--- config.mk ---
export PLATFORM = asap7
export DESIGN_NAME = pwm_pattern_sequencer
export DESIGN_NICKNAME = d
export VERILOG_FILES = /design/src/rtl/pwm_pattern_sequencer.sv
export SDC_FILE = /design/constraint.sdc
export NUM_CORES = 1
export LEC_CHECK = 0
export BUFFER_PORTS_ARGS = -buffer_cell BUFx2_ASAP7_75t_R
export CAP_MARGIN = 20
export CORE_ASPECT_RATIO = 0.8
export CORE_UTILIZATION = 58
export CORNER = TC
export CTS_CLUSTER_DIAMETER = 50
export DETAILED_ROUTE_END_ITERATION = 16
export HOLD_SLACK_MARGIN = 2.0
export PLACE_DENSITY = 0.8
export RECOVER_POWER = 100
export SYNTH_ARGS = -nofsm -noshare
export SYNTH_HDL_FRONTEND = slang
export SYNTH_SLANG_ARGS = --single-unit
--- constraint.sdc ---
# times in ps, capacitances in fF
create_clock -name sysclk -period 306 [get_ports sysclk]
set_input_delay 15.3 -clock sysclk [delete_from_list [all_inputs] [get_ports sysclk]]
set_output_delay 15.3 -clock sysclk [all_outputs]
set_load 5 [all_outputs]
--- src/rtl/pwm_pattern_sequencer.sv ---
// PWM pattern sequencer: period counter, pattern step index and duty register, with mode changes landing on period boundaries.
// Optional feature: define PWM_SEQ_TRIANGLE_EN to build the triangle shape (otherwise mode 10 behaves as square).
module pwm_pattern_sequencer #(
  parameter int CNT_W  = 6,
  parameter int STEP_W = 6   // must equal CNT_W
) (
  input  logic           sysclk,
  input  logic           rst_n,
  input  logic           enable,
  input  logic           mode_valid,
  input  logic [1:0]     mode_sel,
  output logic           mode_ready,
  output logic [CNT_W:0] duty,
  output logic           period_start,
  output logic           pulse,
  output logic           busy
);

  typedef enum logic [1:0] {IDLE, RUN, DRAIN} state_t;

  localparam logic [CNT_W-1:0]  CNT_MAX   = '1;
  localparam logic [CNT_W:0]    DUTY_FULL = {1'b1, {CNT_W{1'b0}}};
  localparam logic [STEP_W-1:0] STEP_ZERO = '0;
  localparam logic [1:0]        M_SQUARE  = 2'b00;

  state_t              state, state_nx;
  logic [CNT_W-1:0]    count;
  logic [STEP_W-1:0]   index, step_nx;
  logic [1:0]          mode, pend_mode, new_mode, mode_eff;
  logic                pend_vld, period_end, accept, apply;

  function automatic logic [CNT_W:0] shape(input logic [1:0] m, input logic [STEP_W-1:0] idx);
    logic [CNT_W:0] v;
    v = '0;
    case (m)
      2'b01: v = {1'b0, idx};
      2'b11: v = DUTY_FULL;
`ifdef PWM_SEQ_TRIANGLE_EN
      2'b10: v = idx[STEP_W-1] ? {1'b0, ~idx[STEP_W-2:0], 1'b0} : {1'b0, idx[STEP_W-2:0], 1'b0};
`endif
      default: v = idx[STEP_W-1] ? '0 : DUTY_FULL;
    endcase
    return v;
  endfunction

  assign period_end = (state != IDLE) && (count == CNT_MAX);
  assign mode_ready = !pend_vld;
  assign accept     = mode_valid && mode_ready;
  // A pending mode and a fresh acceptance are exclusive, since ready drops while pending.
  assign new_mode   = pend_vld ? pend_mode : mode_sel;
  assign apply      = (pend_vld || accept) && ((state == IDLE) || period_end);
  assign mode_eff   = apply ? new_mode : mode;
  assign step_nx    = apply ? STEP_ZERO : index + 1'b1;

  always_comb begin
    state_nx = state;
    case (state)
      IDLE:    if (enable) state_nx = RUN;
      RUN:     if (!enable) state_nx = DRAIN;
      DRAIN: begin
        if (enable)          state_nx = RUN;
        else if (period_end) state_nx = IDLE;
      end
      default: state_nx = IDLE;
    endcase
  end

  always_ff @(posedge sysclk) begin
    if (!rst_n) state <= IDLE;
    else        state <= state_nx;
  end

  always_ff @(posedge sysclk) begin
    if (!rst_n) begin
      count     <= '0;
      index     <= '0;
      duty      <= '0;
      mode      <= M_SQUARE;
      pend_vld  <= 1'b0;
      pend_mode <= M_SQUARE;
    end else begin
      if (apply) begin
        mode     <= new_mode;
        pend_vld <= 1'b0;
      end else if (accept) begin
        pend_vld  <= 1'b1;
        pend_mode <= mode_sel;
      end

      if (state == IDLE) begin
        count <= '0;
        index <= '0;
        duty  <= (state_nx == RUN) ? shape(mode_eff, STEP_ZERO) : '0;
      end else begin
        count <= count + 1'b1;
        // Re-enable during drain continues the pattern as if never stopped.
        if (period_end) begin
          if (state_nx == IDLE) begin
            index <= '0;
            duty  <= '0;
          end else begin
            index <= step_nx;
            duty  <= shape(mode_eff, step_nx);
          end
        end
      end
    end
  end

  assign busy         = (state != IDLE);
  assign period_start = busy && (count == '0);
  assign pulse        = busy && ({1'b0, count} < duty);

endmodule

==> Word level (Yosys, flattened, before mapping) <==
Cells that the tools add are included.
{ "op_classes": {"addsub": 2, "order_cmp": 1, "eq_ne": 6, "muxes": 16, "bitwise": 2, "reduce_logical": 16} }
{ "ops": {"columns": ["op", "count"], "rows": [
  ["$mux 7", 6],
  ["$pmux 7 s2", 1],
  ["$add 6x1->6 const B", 2],
  ["$mux 2", 6],
  ["$mux 6", 2],
  ["$lt 6x7->1", 1],
  ["$eq 2x1->1 const B", 3],
  ["$eq 6x6->1 const B", 1],
  ["$logic_not 6->1", 1],
  ["$pmux 2 s3", 1],
  ["$logic_and 1x1->1", 5],
  ["$eq 2x2->1 const B", 2],
  ["$logic_not 2->1", 2],
  ["$reduce_bool 2->1", 2],
  ["$reduce_or 2->1", 2],
  ["$logic_or 1x1->1", 2],
  ["$not 1->1", 2],
  ["$reduce_and 2->1", 1],
  ["$logic_not 1->1", 1]
]} }
{ "word_totals": {"reg_bits": 26, "in_bits": 6} }

==> Longest topological paths before layout <==
Gate-level depths: netlist of the first run.
{ "logic_depth": {"word_depth": 10, "depth_mapped": 6} }

==> Worst setup path before layout of the first run <==
No wires, ideal clock.
{ "synth_path": {"path_type": "reg2reg", "start": "reg count[2]", "end": "reg duty[6]", "setup_time_ps": 20.2, "arrival_ps": 241.8, "required_ps": 285.8, "slack_ps": 44.1, "path_stages_with_launch": 7, "n_path_buf": 1, "period_less_slack_ps": 261.9, "cell_sequence": "DFFHQNx1 -> OR5x1 -> BUFx6f -> NOR2x1 -> OA21x2 -> AO221x1 -> AND3x2"} }
{ "synth_via": {"elab_chain_len": 10, "word_cells_on_any_way": 21, "classes_between": "eq/ne: 4; mux: 12; reduce/logical: 5"} }
{ "synth_rtl": {"columns": ["item", "line_no", "text"], "rows": [
  ["from (decl)", "27", "logic [CNT_W-1:0] count;"],
  ["from (signal assigned)", "95", "count <= count + 1'b1;"],
  ["$eq 6x6->1 *", "46", "assign period_end = (state != IDLE) && (count == CNT_MAX);"],
  ["$logic_and 1x1->1 *", "46", null],
  ["$logic_or 1x1->1", "51", "assign apply = (pend_vld || accept) && ((state == IDLE) || period_end);"],
  ["$logic_and 1x1->1", "51", null],
  ["$mux 2 / $mux 6 (equally long branches)", null, null],
  ["$eq 2x2->1 (tied with other cells)", "35", "case (m)"],
  ["$pmux 7 s2", "35", null],
  ["$mux 7", "98", "if (state_nx == IDLE) begin"],
  ["$mux 7", "97", "if (period_end) begin"],
  ["$mux 7", "90", "if (state == IDLE) begin"],
  ["to (signal assigned)", "93", "duty <= (state_nx == RUN) ? shape(mode_eff, STEP_ZERO) : '0;"],
  ["to (signal assigned)", "103", "duty <= shape(mode_eff, step_nx);"],
  ["to (decl)", "13", "output logic [CNT_W:0] duty,"]
]} }
Mark *: on every way between the ends. The rest lies on a longest branch, timed or not. The select of a mux whose other input is x is not followed.
A chain may end at the register's enable or synchronous reset.

==> Worst setup path after layout of the first run <==
{ "layout_path": {"start": "reg count[1]", "end": "out pulse"} }
{ "layout_via": {"elab_chain_len": 2} }
{ "layout_rtl": {"columns": ["item", "line_no", "text"], "rows": [
  ["$lt 6x7->1", "112", "assign pulse = busy && ({1'b0, count} < duty);"],
  ["$logic_and 1x1->1", "112", null],
  ["to (decl)", "15", "output logic pulse,"]
]} }
No other way between the ends.

==> impl_metrics.json, run 1 <==
{
  "status": "finished clean",
  "synth_top_area_share_pct": 37.8,
  "finalMaxSlewViolations": 0,
  "rsz0062_at_grt": "false",
  "cts-root-buf": "BUFx2",
  "synth_nets": 163,
  "crit_path_max_fanout": 5,
  "routedLengthm2_microns": 138,
  "finalSetupTns_ps": 0,
  "clk_latency_ps": 52,
  "grt_pass1_vias": 1318,
  "maxSlewHeadroom_pct": 73.6,
  "m3_length_microns": 157,
  "synth_warnings": 1,
  "arrival_ps": 283,
  "hold_class": "in2reg",
  "core-area_sq_um": 33.5,
  "fillers": 164,
  "end_kind": "output port",
  "fmax_mhz": 3350,
  "max-cap-violations": 0,
  "p_total_mw": 0.175,
  "vias_per_cell": 6.60,
  "fin_worst_skew_ps": 5.56,
  "cts_sinks": 26,
  "post-route-min-period_ps": 299,
  "die_h_microns": 7.26,
  "worst_ir_drop_vdd_mv": 2.28,
  "setup_viol": 0,
  "critPathKind": "reg2out",
  "synthCells": 157,
  "rows": 19,
  "tightest_slew_ps": 84.6,
  "drive_gt1_share_pct": 43.8,
  "boundaryPins": 17,
  "p_leak_nw": 22.7,
  "vias": 1471,
  "nNetsFinal": 192,
  "grt_max_degree": 17,
  "place_congestion": 0.503,
  "fp.dieArea_sq_um": 62.2,
  "grt_usage_pct": 6.86,
  "p_per_area_nw_per_um2": 7480,
  "ys_top_cells_by_area": "DFFHQNx1, AND2x2, OA211x2",
  "synthesis.area_sq_um": 20.0,
  "start_util_pct": 59.8,
  "io_buffers": 16,
  "grt_pass1_wl_microns": 562,
  "hold_viol_final": 0,
  "period_share_pct": 97.6,
  "ys_types": 31,
  "drtIter0Drc": 40,
  "drt_first_pass_iters": 4,
  "route.antenna.remaining_nets": 0,
  "hpwlAfterDp_microns": 259,
  "yosys.area.top_type": "DFFHQNx1",
  "cts_max_level": 1,
  "avgRoutedWirePerCell_microns": 1.51,
  "ys_ff_latch": 26,
  "drt_wl_total_microns": 337,
  "grt_overflow": 0,
  "syn_to_final_growth_pct": 16.5,
  "route.detailed.drc": 0,
  "die_x_microns": 8.57,
  "synth.avg_cell_area_sq_um": 0.128,
  "cts.clk_slew.worst_paths_ps": 45,
  "cts_tree": "built",
  "clk_path_buf_depth": 2,
  "diodes": 0,
  "m4WireLength_microns": 35,
  "worst_setup_path_start_kind": "register",
  "cts_made_buffers": 3,
  "ys_seq_area_share_pct": 37.8,
  "cp.required_ps": 291
}
cell type report:
cell class	count	area, sq um	share of cell area (%)
Inverter	19	0.831	3.56
Multi-Input combinational cell	105	11.0	47.2
Timing Repair Buffer	31	2.46	10.6
Tap cell	38	1.11	4.75
Clock buffer	4	0.335	1.44
Sequential cell	26	7.58	32.5
routing by layer:
layer	global-route usage (%)	part of all wire [%]	vias to the layer above
M7	0	0	-
M6	0	0	0
M5	1.17	1.5	0
M4	2.90	10	10
M3	13.6	47	90
M2	15.6	41	768
M1	-	-	603
logic make-up (layout without fill, tap and decap cells):
logic type,count (synthesis),count (layout),share of synthesized area (%)
buffers and inverters,26,54,7.13
adders and majority gates,1,1,0.655
and+or+nand+nor,62,62,28.7
xor gates and xnor gates,4,4,3.20
DFF,26,26,37.8
AOI/OAI and AO/OA,38,38,22.4
where the power goes:
group	leakage, nW	total (mW)	internal, mW	switching, mW
combinational	16.7	0.0236	0.0110	0.0126
clock	0.341	0.0464	0.0161	0.0303
sequential	5.73	0.104	0.102	0.00220
path summary, 6_finish.rpt:
path | slack, ps | depth (start not counted) | to | from
worst max register to register | 25 | 6 | duty[6] | count[0]
worst min register to register | 76 | 1 | state[0] | state[1]
worst max-delay path | 7 | 6 | pulse | count[1]
worst min-delay path | 6 | 3 | pend_mode[1] | mode_sel[1]
through the flow:
stage / std cells / hold WS [ps] / setup WS (ps) / area [sq um] / util [%]
final: 223 / 6.05 / 7.48 / 23.3 / 69.6
after global routing: 223 / 3.46 / 0.0344 / 23.3 / 69.6
after CTS: 222 / 6.16 / 0.576 / 23.2 / 69.2
after detailed placement: 210 / 52.7 / 44.8 / 22.2 / 66.3
after global placement: 210 / 52.2 / 47.3 / 22.2 / 66.3
after floorplan: 157 / 34.7 / 44.1 / 20.0 / -
Yosys cell counts, drive strengths merged:
cell type,n
NOR2,6
DFFHQN,26
AO32,4
OAI21,5
MAJ,1
BUF,7
AO21,4
XNOR2,2
AO22,4
OA211,10
OR2,2
NAND3,1
OA221,1
AND3,11
OA21,7
AND2,18
OR5,2
NAND2,12
AO221,3
INV,19
XOR2,2
OR4,1
AND4,5
OR3,4
critical path, cell delays in order, from the launching register on:
cell,delay [ps]
DFFHQNx1,61
BUFx3,26
OA211x2,31
AO221x1,32
OA221x2,26
OA211x2,33
BUFx6f,21
layout by cell type, fill, tap and decap left out, types with 2 or more instances in the layout:
cell type and instances:
INVx1 19, OAI21x1 5, AO22x1 4, OR3x1 4, BUFx2 24, AO221x1 2, AND4x1 4, OR5x1 2
AO32x1 4, XNOR2x2 2, AO21x1 4, OA21x2 7, XOR2x2 2, NOR2x1 6, DFFHQNx1 26, AND3x1 10
BUFx3 9, OA211x2 10, AND2x2 17, NAND2x1 12
flip-flops by register name (all words and copies together), names as in the netlist:
signal / cells
pend_mode: 2
state: 2
pend_vld: 1
count: 6
mode: 2
duty: 7
index: 6
repair_timing:
action                     in CTS  in global routing
gates resized for setup         0                  3
setup endpoints to repair       1                  1
hold endpoints to repair       15                  0
hold buffers                    5                  0
setup buffers                   3                  2
gates cloned                    0                  0
Note: power is estimated with default switching activity, not from simulation.
==> run 2: changes to the inputs <==
CORE_UTILIZATION = 61   (was 58)
PLACE_DENSITY = 0.83   (was 0.8)
clock period = 380 ps   (was 306 ps; I/O delays follow)
==> run 2 against run 1 <==
  * Via count down 2.7%
  * Largest power group unchanged
  * First-iteration DRC count down 5.0%
  * Sequential cell count unchanged
==> impl_metrics.json, run 2 (synthesized netlist as in run 1, its figures left out) <==
{
  "status": "finished clean",
  "setup.reg_to_reg.worst_slack_ps": 91,
  "seq_area_sq_um": 7.58,
  "rows": 18,
  "finalMaxSlewViolations": 0,
  "routedLengthm2_microns": 131,
  "worst_ir_drop_vdd_mv": 2.21,
  "clk_latency_ps": 52,
  "m4WireLength_microns": 40,
  "largest-register": "duty",
  "arrival_ps": 304,
  "slowest_stage": "DFFHQNx1",
  "fp.dieArea_sq_um": 59.9,
  "core-area_sq_um": 31.0,
  "reg_top3": "duty: 7 flops, count: 6 flops, index: 6 flops",
  "endpoint": "pulse",
  "p_per_area_nw_per_um2": 6130,
  "worstReg2RegStart": "count[2]",
  "drt_first_pass_iters": 4,
  "end_kind": "output port",
  "nNetsFinal": 181,
  "io_buffers": 16,
  "boundaryPins": 17,
  "setup_slack_ps": 57.1,
  "p_total_mw": 0.136,
  "route.detailed.drc": 0,
  "maxSlewHeadroom_pct": 72.8,
  "cts-root-buf": "BUFx2",
  "cp.depth": 5,
  "clk_path_buf_depth": 2,
  "p_leak_nw": 20.5,
  "grt_pass1_vias": 1290,
  "max-cap-violations": 0,
  "avgRoutedWirePerCell_microns": 1.62,
  "crit_chain": "OA211x2 -> AO221x1 -> OA221x2 -> OA211x2 -> BUFx2",
  "cts_made_buffers": 3,
  "design_area_sq_um": 22.2,
  "finalSetupTns_ps": 0,
  "rsz0062_at_grt": "false",
  "die_h_microns": 7.13,
  "top_layer": "M5",
  "drt_wl_total_microns": 341,
  "hold_viol_final": 0,
  "syn_to_final_growth_pct": 11.0,
  "crit_path_start": "count[0]",
  "crit_top_cell": "OA211x2",
  "postPlaceCellArea_sq_um": 21.7,
  "hold_class": "in2reg",
  "grt_usage_pct": 7.48,
  "route.antenna.remaining_nets": 0,
  "fmax_mhz": 3100,
  "grt_pass1_wl_microns": 567,
  "worst_setup_path_start_kind": "register",
  "pre_cts_ws_ps": 99.6,
  "cts.clk_slew.worst_paths_ps": 46,
  "cts_sinks": 26,
  "m3_length_microns": 166,
  "tightest_slew_ps": 87.0,
  "drive_gt1_share_pct": 40.2,
  "place_congestion": 0.491,
  "multi_input_area_sq_um": 11.0,
  "hpwlAfterDp_microns": 265,
  "fillers": 145,
  "grt_max_degree": 17,
  "cp_num_buf_inv": 1,
  "post-route-min-period_ps": 323,
  "vias_per_cell": 6.81,
  "grt_overflow": 0,
  "fin_worst_skew_ps": 5.81,
  "critical_path.max_stage_delay_ps": 82,
  "postCtsResizedCells": 0,
  "final_cell_mix": "DFFHQNx1, BUFx2, INVx1, AND2x2, NAND2x1",
  "die_x_microns": 8.41,
  "vias": 1431,
  "cp.required_ps": 361,
  "start_util_pct": 64.7,
  "largest_reg_flops": 7,
  "crit_path_max_fanout": 7,
  "r2r-end": "duty[6]",
  "drtIter0Drc": 38,
  "critPathKind": "reg2out",
  "setup_viol": 0,
  "cts_max_level": 1,
  "worst-r2r-cell-count": 5,
  "cts_tree": "built",
  "fin_util_pct": 71.8,
  "layout_commonest_cell": "DFFHQNx1",
  "diodes": 0,
  "period_share_pct": 85.0,
  "crit_family": "compound AO/OA/AOI/OAI gates"
}
## run 2: cell count changes in the layout (fill, tap and decap cells not counted), sizes merged
cell	before	now
INV	19	20
BUF	35	23
## run 2: what timing repair did
| item | 4_1_cts | 5_1_grt |
|---|---|---|
| hold buffers | 4 | 0 |
| setup endpoints to repair | 0 | 0 |
| setup buffers | 0 | 0 |
| endpoints found under the hold margin | 9 | 0 |
## run 2: worst min path at each step
stage / start / end / cells past startpoint
detailed placement: mode_sel[1] / pend_mode[1] / 2
floorplan: mode_sel[0] / pend_mode[0] / 1
global route: mode_valid / pend_vld / 4
global placement: mode_sel[1] / pend_mode[1] / 2
CTS: mode_valid / pend_vld / 4
finish: mode_valid / pend_vld / 4
## run 2: where the power goes
group	internal, mW	total (mW)	switching, mW
logic	0.00796	0.0176	0.00961
clock network	0.00937	0.0342	0.0248
registers	0.0824	0.0845	0.00214
## run 2: area by class of cell
type                    count  share of cell area (%)
repair buffers             20                    6.56
inverters                  19                    3.74
clock inverters             1                   0.328
flip-flops and latches     26                    34.1
multi-input cells         105                    49.6
clock buffers               3                   0.984
well taps                  36                    4.72
## run 2: per-stage QoR
stage / std cells / hold WS (ps)
5_1_grt: 210 / 5.73
3_3_place_gp: 202 / 55.7
3_5_place_dp: 202 / 56.4
6_report: 210 / 5.62
2_1_floorplan: 157 / 38.4
4_1_cts: 210 / 5.17
## run 2: per-layer routing
metal | GRT usage (%) | vias up
M3 | 14.7 | 93
M5 | 1.04 | 0
M1 | - | 581
M6 | 0 | 0
M2 | 17.6 | 749
M4 | 3.07 | 8
M7 | 0 | -
## run 2: worst register-to-register path, stage delays in order, from the launching register on
cell      delay (ps)
DFFHQNx1          79
OR5x1             74
NOR2x1            33
OA21x2            35
AO221x1           28
AND3x2            27
==> run 3: changes to the inputs <==
CORE_UTILIZATION = 52   (was 61)
PLACE_DENSITY = 0.75   (was 0.83)
clock period = 280 ps   (was 380 ps; I/O delays follow)
==> run 3 against run 2 <==
  * The flow now finishes with violations (setup timing)
  * Die area rose by 13%
  * Via count rose by 3.4%
  * Critical path depth rose by 1
  * Design area rose by 5.6%
  * Wire length rose by 4.1%
  * Combinational power rose by 49%
  * Register-to-register slack got worse by 81 ps
  * Global-route usage fell by 0.50 points
  * Utilization fell by 8.9 points
==> impl_metrics.json, run 3 (synthesized netlist as in run 1, its figures left out) <==
{
  "status": "finished, violations left",
  "violations": "setup timing",
  "cts_max_level": 1,
  "route.antenna.remaining_nets": 0,
  "rsz0062_at_grt": "true",
  "pre_cts_ws_ps": 35.2,
  "cts_sinks": 26,
  "cts_made_buffers": 3,
  "io_buffers": 16,
  "seq_area_sq_um": 7.58,
  "fin_util_pct": 62.9,
  "fillers": 198,
  "critPathKind": "reg2out",
  "cts.clk_slew.worst_paths_ps": 44,
  "post-route-min-period_ps": 286,
  "nNetsFinal": 193,
  "start_util_pct": 53.7,
  "boundaryPins": 17,
  "crit_path_max_fanout": 3,
  "period_share_pct": 102,
  "crit_top_cell": "OA211x2",
  "multi_input_area_sq_um": 11.0,
  "largest_reg_flops": 7,
  "clk_latency_ps": 52,
  "arrival_ps": 272,
  "fin_worst_skew_ps": 5.36,
  "drt_wl_total_microns": 355,
  "route.detailed.drc": 0,
  "place_congestion": 0.511,
  "grt_max_degree": 17,
  "reg_top3": "duty: 7 flops, count: 6 flops, index: 6 flops",
  "fmax_mhz": 3490,
  "maxSlewHeadroom_pct": 74.7,
  "postPlaceCellArea_sq_um": 22.6,
  "die_h_microns": 7.55,
  "p_per_area_nw_per_um2": 8120,
  "crit_chain": "INVx2 -> OA211x2 -> AO221x1 -> OA221x2 -> OA211x2 -> BUFx6f",
  "max-cap-violations": 0,
  "setup_slack_ps": -6.12,
  "avgRoutedWirePerCell_microns": 1.57,
  "finalMaxSlewViolations": 0,
  "drive_gt1_share_pct": 45.2,
  "slowest_stage": "DFFHQNx1",
  "core-area_sq_um": 37.3,
  "drt_first_pass_iters": 2,
  "crit_family": "compound AO/OA/AOI/OAI gates",
  "grt_usage_pct": 6.98,
  "diodes": 0,
  "largest-register": "duty",
  "cts-root-buf": "BUFx2",
  "grt_pass1_wl_microns": 612,
  "hold_viol_final": 0,
  "vias_per_cell": 6.54,
  "worst_setup_path_start_kind": "register",
  "p_leak_nw": 22.8,
  "drtIter0Drc": 37,
  "hold_ws_ps": 6.35,
  "design_area_sq_um": 23.5,
  "setup_viol": 1,
  "worst_ir_drop_vdd_mv": 2.72,
  "cts_tree": "built",
  "hpwlAfterDp_microns": 274,
  "critical_path.max_stage_delay_ps": 62,
  "hold_class": "in2reg",
  "cp_num_buf_inv": 2,
  "clk_path_buf_depth": 2,
  "grt_pass1_vias": 1360,
  "vias": 1479,
  "rows": 20,
  "syn_to_final_growth_pct": 17.2,
  "fp.dieArea_sq_um": 67.5,
  "tightest_slew_ps": 80.9,
  "grt_overflow": 0,
  "final_cell_mix": "BUFx2, DFFHQNx1, INVx1, AND2x2, NAND2x1",
  "setup.reg_to_reg.worst_slack_ps": 10,
  "end_kind": "output port",
  "die_x_microns": 8.94,
  "cp.required_ps": 266
}
==> run 3: changes by cell type in the layout (fill, tap and decap cells not counted) <==
cell    before  now
BUFx2       23   26
BUFx3        0    8
BUFx4f       0    1
BUFx6f       0    1
INVx1       19   17
INVx2        0    2
INVx3        1    0
==> run 3: cell type report <==
class                           count  area share, %
Inverter                           19           3.66
Multi-Input combinational cell    105           46.9
Timing Repair Buffer               32           10.7
Sequential cell                    26           32.3
Clock buffer                        4           1.43
Tap cell                           40           4.97
==> run 3: path summary, 6_finish.rpt <==
kind	start	end	cells after the start
setup / recovery	duty[0]	pulse	6
hold / removal	mode_sel[0]	pend_mode[0]	3
setup reg to reg	count[1]	pend_mode[1]	7
hold reg to reg	state[1]	state[0]	1
==> run 3: stage by stage <==
stage	total power, mW	cells	TNS (ps)
after floorplan	0.138	157	0
after global placement	0.143	215	0
after detailed placement	0.144	215	0
after CTS	0.192	226	-15.0
after global routing	0.196	226	-20.3
final	0.191	226	-6.12
==> run 3: where the power goes <==
group	switching (mW)	leakage, nW	internal [mW]
Clock	0.0327	0.341	0.0176
Combinational	0.0140	16.8	0.0122
Sequential	0.00243	5.73	0.112
==> run 3: worst reg2reg max path, delay by kind of cell, from the launching register on <==
kind            cells  stage delay (ps)
flops               1               66
compound gates      2               53
buf+inv             2               57
simple gates        3               95
==> run 3: repair_timing <==
action / 4_1_cts / 5_1_grt
setup buffers: 2 / 1
pin swaps: 0 / 0
gates cloned: 0 / 0
resized for setup: 3 / 3
endpoints found under the hold margin: 15 / 0
endpoints found under the setup margin: 1 / 2
hold buffers: 5 / 0
==> run 3: per-layer routing <==
layer | wire (microns) | global-route usage, % | share of wire (%)
M2 | 144 | 16.5 | 41
M3 | 172 | 13.8 | 48
M4 | 33 | 2.68 | 9.3
M5 | 5 | 1.15 | 1.4
M6 | 0 | 0 | 0
M7 | 0 | 0 | 0
